$ cat src/rtl/data_memory_ctrl.sv
// Parametrised synchronous data memory with a registered read and valid strobe.
// Includes an address range check and a hardware zero-fill after reset or on clear.
module data_memory_ctrl #(
   parameter int DATA_WIDTH     = 8,
   parameter int ADDR_WIDTH     = 8,
   parameter int DEPTH          = 31,
   parameter int CLEAR_ON_RESET = 1
) (
   input  logic                  clock,
   input  logic                  reset_n,
   input  logic [ADDR_WIDTH-1:0] address,
   input  logic [DATA_WIDTH-1:0] writeData,
   input  logic                  MemRead,
   input  logic                  MemWrite,
   input  logic                  clear,
   output logic [DATA_WIDTH-1:0] dataOut,
   output logic                  dataValid,
   output logic                  addrError,
   output logic                  ready
);

   localparam int IW = (DEPTH > 1) ? $clog2(DEPTH) : 1;
   localparam logic [ADDR_WIDTH:0] LP_DEPTH = (ADDR_WIDTH+1)'(DEPTH);
   localparam logic [IW-1:0] LP_LAST = IW'(DEPTH - 1);

   typedef enum logic {
      S_CLEAR = 1'b0,
      S_IDLE  = 1'b1
   } state_t;

   state_t                r_state;
   state_t                w_next;
   logic [IW-1:0]         r_ptr;
   logic                  r_fill_en;
   logic [DATA_WIDTH-1:0] r_mem [DEPTH];
   logic [DATA_WIDTH-1:0] r_dout;
   logic                  r_valid;
   logic                  r_err;

   logic                  w_acc;
   logic                  w_rd;
   logic                  w_inrange;
   logic [IW-1:0]         w_idx;
   logic                  w_fill;
   logic                  w_we;
   logic [IW-1:0]         w_waddr;
   logic [DATA_WIDTH-1:0] w_wdata;

   // Full-width compare so out-of-range addresses never alias onto real words
   assign w_inrange = ({1'b0, address} < LP_DEPTH);
   assign w_idx     = address[IW-1:0];
   assign w_acc     = ready & (MemRead | MemWrite);
   assign w_rd      = w_acc & MemRead;
   assign w_fill    = (r_state == S_CLEAR) & r_fill_en;

   // Single write port shared by the fill engine and normal writes
   assign w_we    = w_fill | (w_acc & MemWrite & w_inrange);
   assign w_waddr = w_fill ? r_ptr : w_idx;
   assign w_wdata = w_fill ? '0 : writeData;

   always_ff @(posedge clock or negedge reset_n) begin
      if (!reset_n) begin
         r_state <= S_CLEAR;
      end else begin
         r_state <= w_next;
      end
   end

   always_comb begin
      w_next = r_state;
      unique case (r_state)
         S_CLEAR: begin
            if (!r_fill_en || (r_ptr == LP_LAST)) begin
               w_next = S_IDLE;
            end
         end
         S_IDLE: begin
            if (clear) begin
               w_next = S_CLEAR;
            end
         end
         default: w_next = S_CLEAR;
      endcase
   end

   always_comb begin
      ready = (r_state == S_IDLE);
   end

   // A clear request always fills, even when the post-reset fill is skipped
   always_ff @(posedge clock or negedge reset_n) begin
      if (!reset_n) begin
         r_ptr     <= '0;
         r_fill_en <= (CLEAR_ON_RESET != 0);
      end else if ((r_state == S_IDLE) && clear) begin
         r_ptr     <= '0;
         r_fill_en <= 1'b1;
      end else if (w_fill) begin
         r_ptr <= r_ptr + IW'(1);
      end
   end

   always_ff @(posedge clock) begin
      if (w_we) begin
         r_mem[w_waddr] <= w_wdata;
      end
   end

   always_ff @(posedge clock or negedge reset_n) begin
      if (!reset_n) begin
         r_dout  <= '0;
         r_valid <= 1'b0;
         r_err   <= 1'b0;
      end else begin
         r_valid <= w_rd;
         r_err   <= w_acc & ~w_inrange;
         if (w_rd) begin
            if (!w_inrange) begin
               r_dout <= '0;
            end else if (MemWrite) begin
               r_dout <= writeData;
            end else begin
               r_dout <= r_mem[w_idx];
            end
         end
      end
   end

   assign dataOut   = r_dout;
   assign dataValid = r_valid;
   assign addrError = r_err;

endmodule

$ cat config.mk
export PLATFORM = ihp-sg13g2
export DESIGN_NAME = data_memory_ctrl
export DESIGN_NICKNAME = d
export VERILOG_FILES = /design/src/rtl/data_memory_ctrl.sv
export SDC_FILE = /design/constraint.sdc
export NUM_CORES = 1
export LEC_CHECK = 0
export BUFFER_PORTS_ARGS = -buffer_cell sg13g2_buf_4
export CAP_MARGIN = 10
export CORE_MARGIN = 25
export CORE_UTILIZATION = 26
export DETAILED_ROUTE_END_ITERATION = 12
export PLACE_DENSITY = 0.48
export SLEW_MARGIN = 20
export SYNTH_ARGS = -nofsm -noshare
export SYNTH_HDL_FRONTEND = slang
export SYNTH_SLANG_ARGS = --single-unit
export TNS_END_PERCENT = 1
$ cat constraint.sdc
create_clock -name clock -period 1.3 [get_ports clock]
set_input_delay 0.26 -clock clock [delete_from_list [all_inputs] [get_ports clock]]
set_output_delay 0.26 -clock clock [all_outputs]
set_load 0.01 [all_outputs]
==> impl_metrics.yaml, run 1 <==
status:
  run_status: "complete, no violations"
cts:
  cts_root_buf: "buf_16"
  cts_buffers: 42
  clkTransAtPathRegs_ps: 20
  clk_latency_ps: 270
  holdBufCountCts: 0
  cts_tree: "done"
  clock_path_buffers: 3
  clock_sinks: 264
  cts_max_level: 3
timing:
  clock_skew_ps: 7.19
  drv_fanout: 0
  slew_headroom: 0.896
  period_share: 0.991
  holdWs_ps: 207
  finalHoldViolations: 0
  setup_tns_ps: 0
  setup_viol: 0
  fin_crit_ps: 1290
  drv_slew: 0
  worst_slew_pin_slew_ps: 261
  rsz0062_at_grt: "yes"
  fmax_mhz: 776
placed_design:
  dpl_cell_area_mm2: 0.0270
  io_buffer_count: 31
  dpl.hpwl_um: 35700
  gp_congestion: 0.457
layout:
  area_growth_pct: 27.0
  drive_gt1_frac: 0.181
  antenna_cells: 0
  fin_area_mm2: 0.0297
  nNetsFinal: 1372
synthesis:
  ys_ff_latch: 264
  synth_area_leaders: "dfrbpq_1 (55%), mux2_1 (21%), mux4_1 (7.5%)"
  synth_cells: 946
  yosys.area.top_type_share: 0.552
  yosys.area.top_type: "dfrbpq_1"
  synth_ff_type: "dfrbpq_1"
  yosys-top-cells-count: "mux2_1 (276), dfrbpq_1 (264), mux4_1 (46), buf_1 (44), nand2_1 (38)"
  yosysMostFrequentCell: "mux2_1"
  seq_area_frac_synth: 0.552
  yosysWarnings: 1
  syn_area_mm2: 0.0234
  syn_area_per_cell_um2: 24.7
  ys_types: 33
grt:
  grt_util_metal4: 0
  grt_max_degree: 9
  globalRoute.totalOverflow: 0
  grt_first_pass_wirelength_um: 69800
  antenna_found_initial: 0
  metal3_usage: 0.0843
  grt_use_total: 0.0510
  busiest_layer: "Metal2"
  grt_pass1_vias: 8757
  use_metal2: 0.123
detailed_routing:
  drc: 0
  drt_pass1_iterations: 4
  wirelength_um: 47900
  wire_per_inst_um: 35.3
  via_count: 7946
  drt-initial-drc-count: 290
  ant_nets: 0
  routed_via_density: 5.86
power_and_ir_drop:
  p_leak_nw: 3950
  switching_power_mw: 5.12
  power_frac_comb: 0.178
  power_density_mw_per_mm2: 889
  p_sw_frac: 0.194
  internal_power_mw: 21.3
  peakVddDrop_uv: 10500
  power_mw: 26.4
  clkPwrFrac: 0.306
  seq_power_share: 0.516
setup_path:
  crit_type: "in2reg"
  start_kind: "primary input"
  required_ps: 1440
  crit_fanout: 8
  cp-end-kind: "flop"
  cp.arrival_ps: 1430
job:
  maxCapViolations: 0
floorplan:
  die_w_um: 350
  ios: 32
  die_height_um: 350
  dieArea_mm2: 0.123
  initial_core_util: 0.262
  fp.coreArea_mm2: 0.0894
  num_tap_cells: 0
  rows: 79
hold_path:
  min_path_type: "in2reg"
[power by group through the flow]
| stage | sequential [mW] | clock, mW | combinational [mW] |
|---|---|---|---|
| after floorplan | 13.5 | 0 | 3.24 |
| after global placement | 13.7 | 0 | 4.56 |
| after detailed placement | 13.7 | 0 | 4.58 |
| after CTS | 13.7 | 8.20 | 4.63 |
| after global routing | 13.8 | 8.50 | 5.05 |
| final | 13.6 | 8.10 | 4.70 |
[final cells by class]
| class | instances | area (um^2) |
|---|---|---|
| Clock buffer | 49 | 2220 |
| Fill cell | 5609 | 59700 |
| Multi-Input combinational cell | 563 | 9160 |
| Inverter | 10 | 61.7 |
| Sequential cell | 264 | 12900 |
| Timing Repair Buffer | 222 | 3570 |
| Tie cell | 248 | 1800 |
[per-layer routing]
layer   wire [um]  vias to the layer above
Metal2      26000                     3645
Metal1          -                     4228
Metal3      21400                       73
Metal4        413                        0
Metal5          0                        -
[kinds of logic after synthesis]
family,Yosys count,share of synthesized area
compound gates,80,0.0353
xor+xnor,3,0.00186
mux,322,0.289
buf+inv,118,0.0600
simple gates,158,0.0614
other cells,1,0.000310
flops,264,0.552
[stage by stage]
step                      std cells   util  worst slack (ps)
after floorplan                1193      -             -4.58
after global placement         1295  0.302              -448
after detailed placement       1295  0.302              -463
after CTS                      1346  0.329             -23.3
after global routing           1356  0.333             -48.9
final                          1356  0.333              11.2
[timing repair]
action | 4_1_cts | 5_1_grt
setup buffers | 3 | 11
pin swaps | 9 | 11
resized for setup | 17 | 38
endpoints found under the setup margin | 63 | 254
[final timing paths]
path	start	to	slack, ps	cells past startpoint
min in group asynchronous	reset_n	r_ptr[4]$_DFFE_PN0P_	220	1
min	writeData[2]	dataOut[2]$_DFFE_PN0P_	210	3
min reg2reg	r_mem[15][0]$_DFFE_PP_	r_mem[15][0]$_DFFE_PP_	310	1
max in group asynchronous	reset_n	dataValid$_DFF_PN0_	850	2
max	address[1]	dataOut[7]$_DFFE_PN0P_	10	10
max reg2reg	ready$_DFF_PN0_	r_mem[6][6]$_DFFE_PP_	60	7
[worst max-delay path, cell delays in order]
cell	delay, ps
buf_4	90
buf_16	80
buf_8	80
buf_8	90
buf_16	80
mux2_1	160
a22oi_1	90
nand4_1	250
nand3_1	180
nand2_1	70
[state kept, by name, summed over array words and instances (netlist names)]
register	cells
r_mem	248
addrError	1
dataValid	1
ready	1
dataOut	8
r_ptr	5
[placed cells by master (no fill, tap or decap), types with 2 or more instances in the layout]
master    instances
buf_16           57
buf_8            78
inv_1             8
buf_4            47
or3_1             3
mux2_1          275
buf_1            70
nand3b_1          3
nor2b_1          13
buf_2            19
nand4_1          11
xor2_1            2
or2_1             2
a21o_2            3
a221oi_1          3
nand3_1          14
nor3_2           10
a21oi_2           6
nor3_1            3
and2_2            6
mux4_1           46
nor2b_2           2
nor2_1           15
and2_1            9
dfrbpq_1        263
o21ai_1          23
a21o_1            2
nand2b_1         16
a22oi_1          29
nand2_1          38
nor2_2            9
tiehi           248
nand2b_2          2
a21oi_1          14
Power figures use the tool's default switching activity.
==> run 2, diff against run 1 <==
==> constraint.sdc (replaced) <==
create_clock -name clock -period 1.3 [get_ports clock]
set_input_delay 0.26 -clock clock [delete_from_list [all_inputs] [get_ports clock]]
set_output_delay 0.26 -clock clock [all_outputs]
set_load 0.02 [all_outputs]
==> run 2 against run 1 <==
  * Sequential share of layout area rose by 0.74 points
  * Highest routed layer is now Metal5
  * Wire length fell by 0.55%
  * Largest power group unchanged
  * Global-route usage barely moved
  * The flow now finishes with violations (setup timing)
  * Register-to-register slack barely moved
  * Setup slack got worse by 15 ps
  * Critical path type unchanged
==> impl_metrics.yaml, run 2 (synthesized netlist as in run 1, its figures left out) <==
setup_path:
  crit_buf_inv: 4
  timing.rr.end: "r_mem[16][7]$_DFFE_PP_"
  r2r_cells: 7
  start_kind: "primary input"
  crit_type: "in2reg"
  reg2reg_from: "ready$_DFF_PN0_"
  crit_family: "simple AND/OR/NAND/NOR gates"
  crit_fanout: 7
  cp.arrival_ps: 1440
  cp-end-kind: "flop"
  slowest_stage: "a221oi_1"
  required_ps: 1440
  cp_cell_sequence: "buf_4 -> buf_8 -> buf_16 -> mux4_1 -> nand2b_1 -> o21ai_1 -> buf_2 -> a221oi_1 -> nand3_1 -> nand2_1"
  slowest_delay_ps: 250
  r2r_slack_ps: 50
timing:
  fmax_mhz: 767
  drv_slew: 0
  clock_skew_ps: 7.11
  setup_tns_ps: -3.85
  setup_viol: 1
  drv_fanout: 0
  period_share: 1.00
  rsz0062_at_grt: "yes"
  fin_crit_ps: 1300
  slew_headroom: 0.895
  worst_slew_pin_slew_ps: 263
  fin_ws_ps: -3.85
  finalHoldViolations: 0
power_and_ir_drop:
  switching_power_mw: 5.13
  peakVddDrop_uv: 8800
  clkPwrFrac: 0.307
  p_leak_nw: 3970
  seq_power_share: 0.518
  p_sw_frac: 0.195
  internal_power_mw: 21.2
  power_frac_comb: 0.175
  power_density_mw_per_mm2: 901
layout:
  mostFrequentLayoutCells: "mux2_1 (274), dfrbpq_1 (263), tiehi (248), buf_1 (71), buf_4 (57)"
  fin_area_mm2: 0.0292
  drive_gt1_frac: 0.172
  final_common_cell: "mux2_1"
  top_register: "r_mem"
  area_growth_pct: 24.9
  postLayoutCoreUtil: 0.327
  antenna_cells: 0
  largest_reg_flops: 248
  nNetsFinal: 1369
detailed_routing:
  ant_nets: 0
  wire_per_inst_um: 35.2
  drt_pass1_iterations: 4
  metal2_length_um: 27100
  route.metal4.wl_um: 690
  metal3_length_um: 19800
  routed_via_density: 5.88
  drc: 0
  drt-initial-drc-count: 362
  via_count: 7952
  wirelength_um: 47600
floorplan:
  dieArea_mm2: 0.123
  rows: 79
  fp.coreArea_mm2: 0.0894
  die_w_um: 350
  num_tap_cells: 0
  ios: 32
  die_height_um: 350
  initial_core_util: 0.262
hold_path:
  whs_path_depth: 3
  min_from: "MemRead"
  min_path_type: "in2reg"
  worstHoldEndpoint: "addrError$_DFF_PN0_"
cts:
  cts_root_buf: "buf_16"
  clock_path_buffers: 3
  cts_max_level: 3
  cts_tree: "done"
  clk_latency_ps: 270
  holdBufCountCts: 0
  clock_sinks: 264
  clkTransAtPathRegs_ps: 30
  cts_buffers: 42
placed_design:
  dpl_cell_area_mm2: 0.0267
  gp_congestion: 0.466
  io_buffer_count: 31
  dpl.hpwl_um: 35600
job:
  maxCapViolations: 0
grt:
  grt_pass1_vias: 8730
  globalRoute.totalOverflow: 0
  grt_first_pass_wirelength_um: 70100
  grt_use_total: 0.0512
  antenna_found_initial: 0
  grt_max_degree: 9
status:
  run_status: "finished, violations left"
  violations: "setup timing"
==> run 2: cell count changes in the layout (fill, tap and decap cells not counted), moves of 2 or more <==
| cell | delta |
|---|---|
| buf_8 | -22 |
| buf_2 | +13 |
| buf_4 | +10 |
| buf_16 | -5 |
| and2_1 | +4 |
| and2_2 | -4 |
| a21oi_1 | +3 |
| a21oi_2 | -3 |
| nor3_1 | -2 |
| nor3_2 | +2 |
==> run 2: layout make-up <==
cell class	instances	area, um^2
fill	5621	60200
sequential	264	12900
multi-input combinational	563	9140
timing repair buffer	219	3090
clock buffer	49	2220
tie	248	1800
inverter	10	59.9
==> run 2: what timing repair did <==
| item | 4_1_cts | 5_1_grt |
|---|---|---|
| setup buffers | 1 | 1 |
| resized for setup | 11 | 40 |
| endpoints found under the setup margin | 133 | 255 |
| gates cloned | 0 | 0 |
| pin swaps | 11 | 11 |
==> run 2: how the worst max path moves through the flow <==
stage / start / to / slack [ps] / depth (start not counted)
after floorplan: address[3] / r_mem[5][3]$_DFFE_PP_ / -10 / 9
after global placement: address[1] / dataOut[3]$_DFFE_PN0P_ / -490 / 10
after detailed placement: address[1] / dataOut[0]$_DFFE_PN0P_ / -460 / 10
after CTS: address[1] / dataOut[1]$_DFFE_PN0P_ / -20 / 10
after global routing: address[2] / dataOut[3]$_DFFE_PN0P_ / -30 / 10
final: address[0] / dataOut[5]$_DFFE_PN0P_ / -4 / 10
==> run 2: per-layer routing <==
metal	part of all wire	GRT usage	vias up
Metal5	0.000084	0	-
Metal4	0.014	0.000656	2
Metal3	0.42	0.0778	97
Metal2	0.57	0.132	3640
Metal1	-	-	4213
==> run 2: stage by stage <==
step | hold WS [ps] | total power [mW] | setup WS [ps] | cells
6_report | 200 | 26.3 | -3.85 | 1353
2_1_floorplan | 284 | 16.8 | -12.0 | 1193
3_3_place_gp | 307 | 18.2 | -495 | 1302
5_1_grt | 160 | 27.3 | -30.0 | 1353
3_5_place_dp | 308 | 18.2 | -460 | 1302
4_1_cts | 153 | 26.4 | -17.6 | 1352
==> run 2: power groups by stage <==
stage	clock network, mW	logic (mW)	registers, mW
floorplan	0	3.24	13.6
global placement	0	4.47	13.7
detailed placement	0	4.48	13.8
CTS	8.21	4.52	13.7
global route	8.51	4.97	13.8
finish	8.09	4.60	13.7
==> run 2: worst min-delay path: stages <==
cell and delay (ps):
buf_4 60, o21ai_1 80, nor2b_1 30
==> run 3, diff against run 2 <==
--- a/config.mk
+++ b/config.mk
@@ -10,6 +10,7 @@
 export CORE_MARGIN = 25
 export CORE_UTILIZATION = 26
 export DETAILED_ROUTE_END_ITERATION = 12
+export GPL_TIMING_DRIVEN = 0
 export PLACE_DENSITY = 0.48
 export SLEW_MARGIN = 20
 export SYNTH_ARGS = -nofsm -noshare
==> run 3 against run 2 <==
  * The run still ends with setup timing unresolved
  * Non-clock buffer count is 16 lower
  * First-iteration DRC count is 5.2% higher
  * Wire length is 23% higher
  * Count of clock-buffer cells in the layout stayed put
  * Sequential power hardly changed
  * Critical path type unchanged
  * Largest power group unchanged
  * Highest routed layer unchanged
==> impl_metrics.yaml, run 3 (synthesized netlist as in run 1, its figures left out) <==
status:
  run_status: "finished, violations left"
  violations: "setup timing"
placed_design:
  io_buffer_count: 26
  gp_congestion: 0.455
  dpl.hpwl_um: 43900
  place_inst: 1275
floorplan:
  initial_core_util: 0.262
  die_w_um: 350
  fp.coreArea_mm2: 0.0894
  dieArea_mm2: 0.123
  die_height_um: 350
  ios: 32
  num_tap_cells: 0
  rows: 79
layout:
  largest_reg_flops: 248
  drive_gt1_frac: 0.216
  finalNonFillerCells: 1337
  postLayoutCoreUtil: 0.337
  antenna_cells: 0
  final_common_cell: "mux2_1"
  fillers: 5531
  mostFrequentLayoutCells: "mux2_1 (275), dfrbpq_1 (262), tiehi (248), buf_8 (78), buf_16 (69)"
  area_growth_pct: 28.8
  top_register: "r_mem"
  nNetsFinal: 1353
power_and_ir_drop:
  power_density_mw_per_mm2: 895
  power_mw: 27.0
  peakVddDrop_uv: 14100
  p_leak_nw: 3960
detailed_routing:
  routed_via_density: 6.26
  drt_pass1_iterations: 5
  wire_per_inst_um: 43.6
  ant_nets: 0
  wirelength_um: 58400
  drc: 0
  via_count: 8371
  drt-initial-drc-count: 381
setup_path:
  crit_type: "in2reg"
  cp.arrival_ps: 1580
  cp-end-kind: "flop"
  required_ps: 1440
  start_kind: "primary input"
  crit_fanout: 8
timing:
  period_share: 1.11
  rsz0062_at_grt: "yes"
  slew_headroom: 0.876
  fin_ws_ps: -143
  drv_fanout: 0
  finalHoldViolations: 0
  clock_skew_ps: 7.70
  setup_viol: 14
  worst_slew_pin_slew_ps: 310
  fin_crit_ps: 1440
  drv_slew: 0
  fmax_mhz: 693
cts:
  cts_tree: "done"
  cts_buffers: 42
  clk_latency_ps: 270
  clock_path_buffers: 3
  clkTransAtPathRegs_ps: 30
  cts_root_buf: "buf_16"
  cts_max_level: 3
  clock_sinks: 264
job:
  maxCapViolations: 0
grt:
  grt_first_pass_wirelength_um: 81800
  globalRoute.totalOverflow: 0
  grt_max_degree: 9
  antenna_found_initial: 0
  grt_use_total: 0.0626
  grt_pass1_vias: 9014
hold_path:
  min_path_type: "in2reg"
[run 3: metal layers]
layer / GRT usage / routed length, um / part of all wire / vias up
Metal5: 0 / 44 / 0.00075 / -
Metal4: 0.00124 / 1350 / 0.023 / 4
Metal3: 0.101 / 25700 / 0.44 / 142
Metal2: 0.153 / 31200 / 0.54 / 4026
Metal1: - / - / - / 4199
[run 3: where the power goes]
| part | switching [mW] | total [mW] | internal [mW] |
|---|---|---|---|
| clock | 2.68 | 8.17 | 5.48 |
| combinational | 2.24 | 5.17 | 2.93 |
| sequential | 0.536 | 13.7 | 13.1 |
[run 3: path summary, 6_finish.rpt]
path | start | endpoint | slack (ps) | cells past startpoint
max | address[2] | dataOut[5]$_DFFE_PN0P_ | -140 | 10
min | writeData[0] | dataOut[0]$_DFFE_PN0P_ | 200 | 3
max reg2reg | ready$_DFF_PN0_ | dataOut[4]$_DFFE_PN0P_ | -80 | 9
min reg2reg | r_mem[21][7]$_DFFE_PP_ | r_mem[21][7]$_DFFE_PP_ | 310 | 1
max in group asynchronous | reset_n | dataOut[0]$_DFFE_PN0P_ | 370 | 3
min in group asynchronous | reset_n | dataValid$_DFF_PN0_ | 220 | 1
[run 3: layout make-up]
type / instances / area, um^2 / share of cell area
Buffer: 97 / 1830 / 0.0607
Clock buffer: 49 / 2220 / 0.0737
Inverter: 10 / 59.9 / 0.00199
Multi-Input combinational cell: 563 / 9230 / 0.306
Sequential cell: 264 / 12900 / 0.429
Tie cell: 248 / 1800 / 0.0597
Timing Repair Buffer: 106 / 2070 / 0.0688
[run 3: what timing repair did]
| action | in CTS | in global routing |
|---|---|---|
| endpoints found under the setup margin | 264 | 256 |
| pin swaps | 20 | 13 |
| hold buffers | 0 | 0 |
| setup buffers | 24 | 0 |
| resized for setup | 226 | 63 |
[run 3: critical path, cell delays in order]
cell and delay [ps]:
buf_8 60, buf_8 80, buf_16 90, buf_16 80, buf_16 80, mux4_1 200, o21ai_1 90, a221oi_1 240
nand3_1 320, nand2_1 70
[run 3: per-stage QoR]
step	hold slack [ps]	setup TNS, ps	area (um^2)	setup slack, ps
2_1_floorplan	284	-711	25200	-12.0
3_3_place_gp	307	-88070	25600	-674
3_5_place_dp	309	-213000	26000	-1670
4_1_cts	118	-190	29700	-20.5
5_1_grt	162	-7520	30200	-133
6_report	196	-426	30200	-143
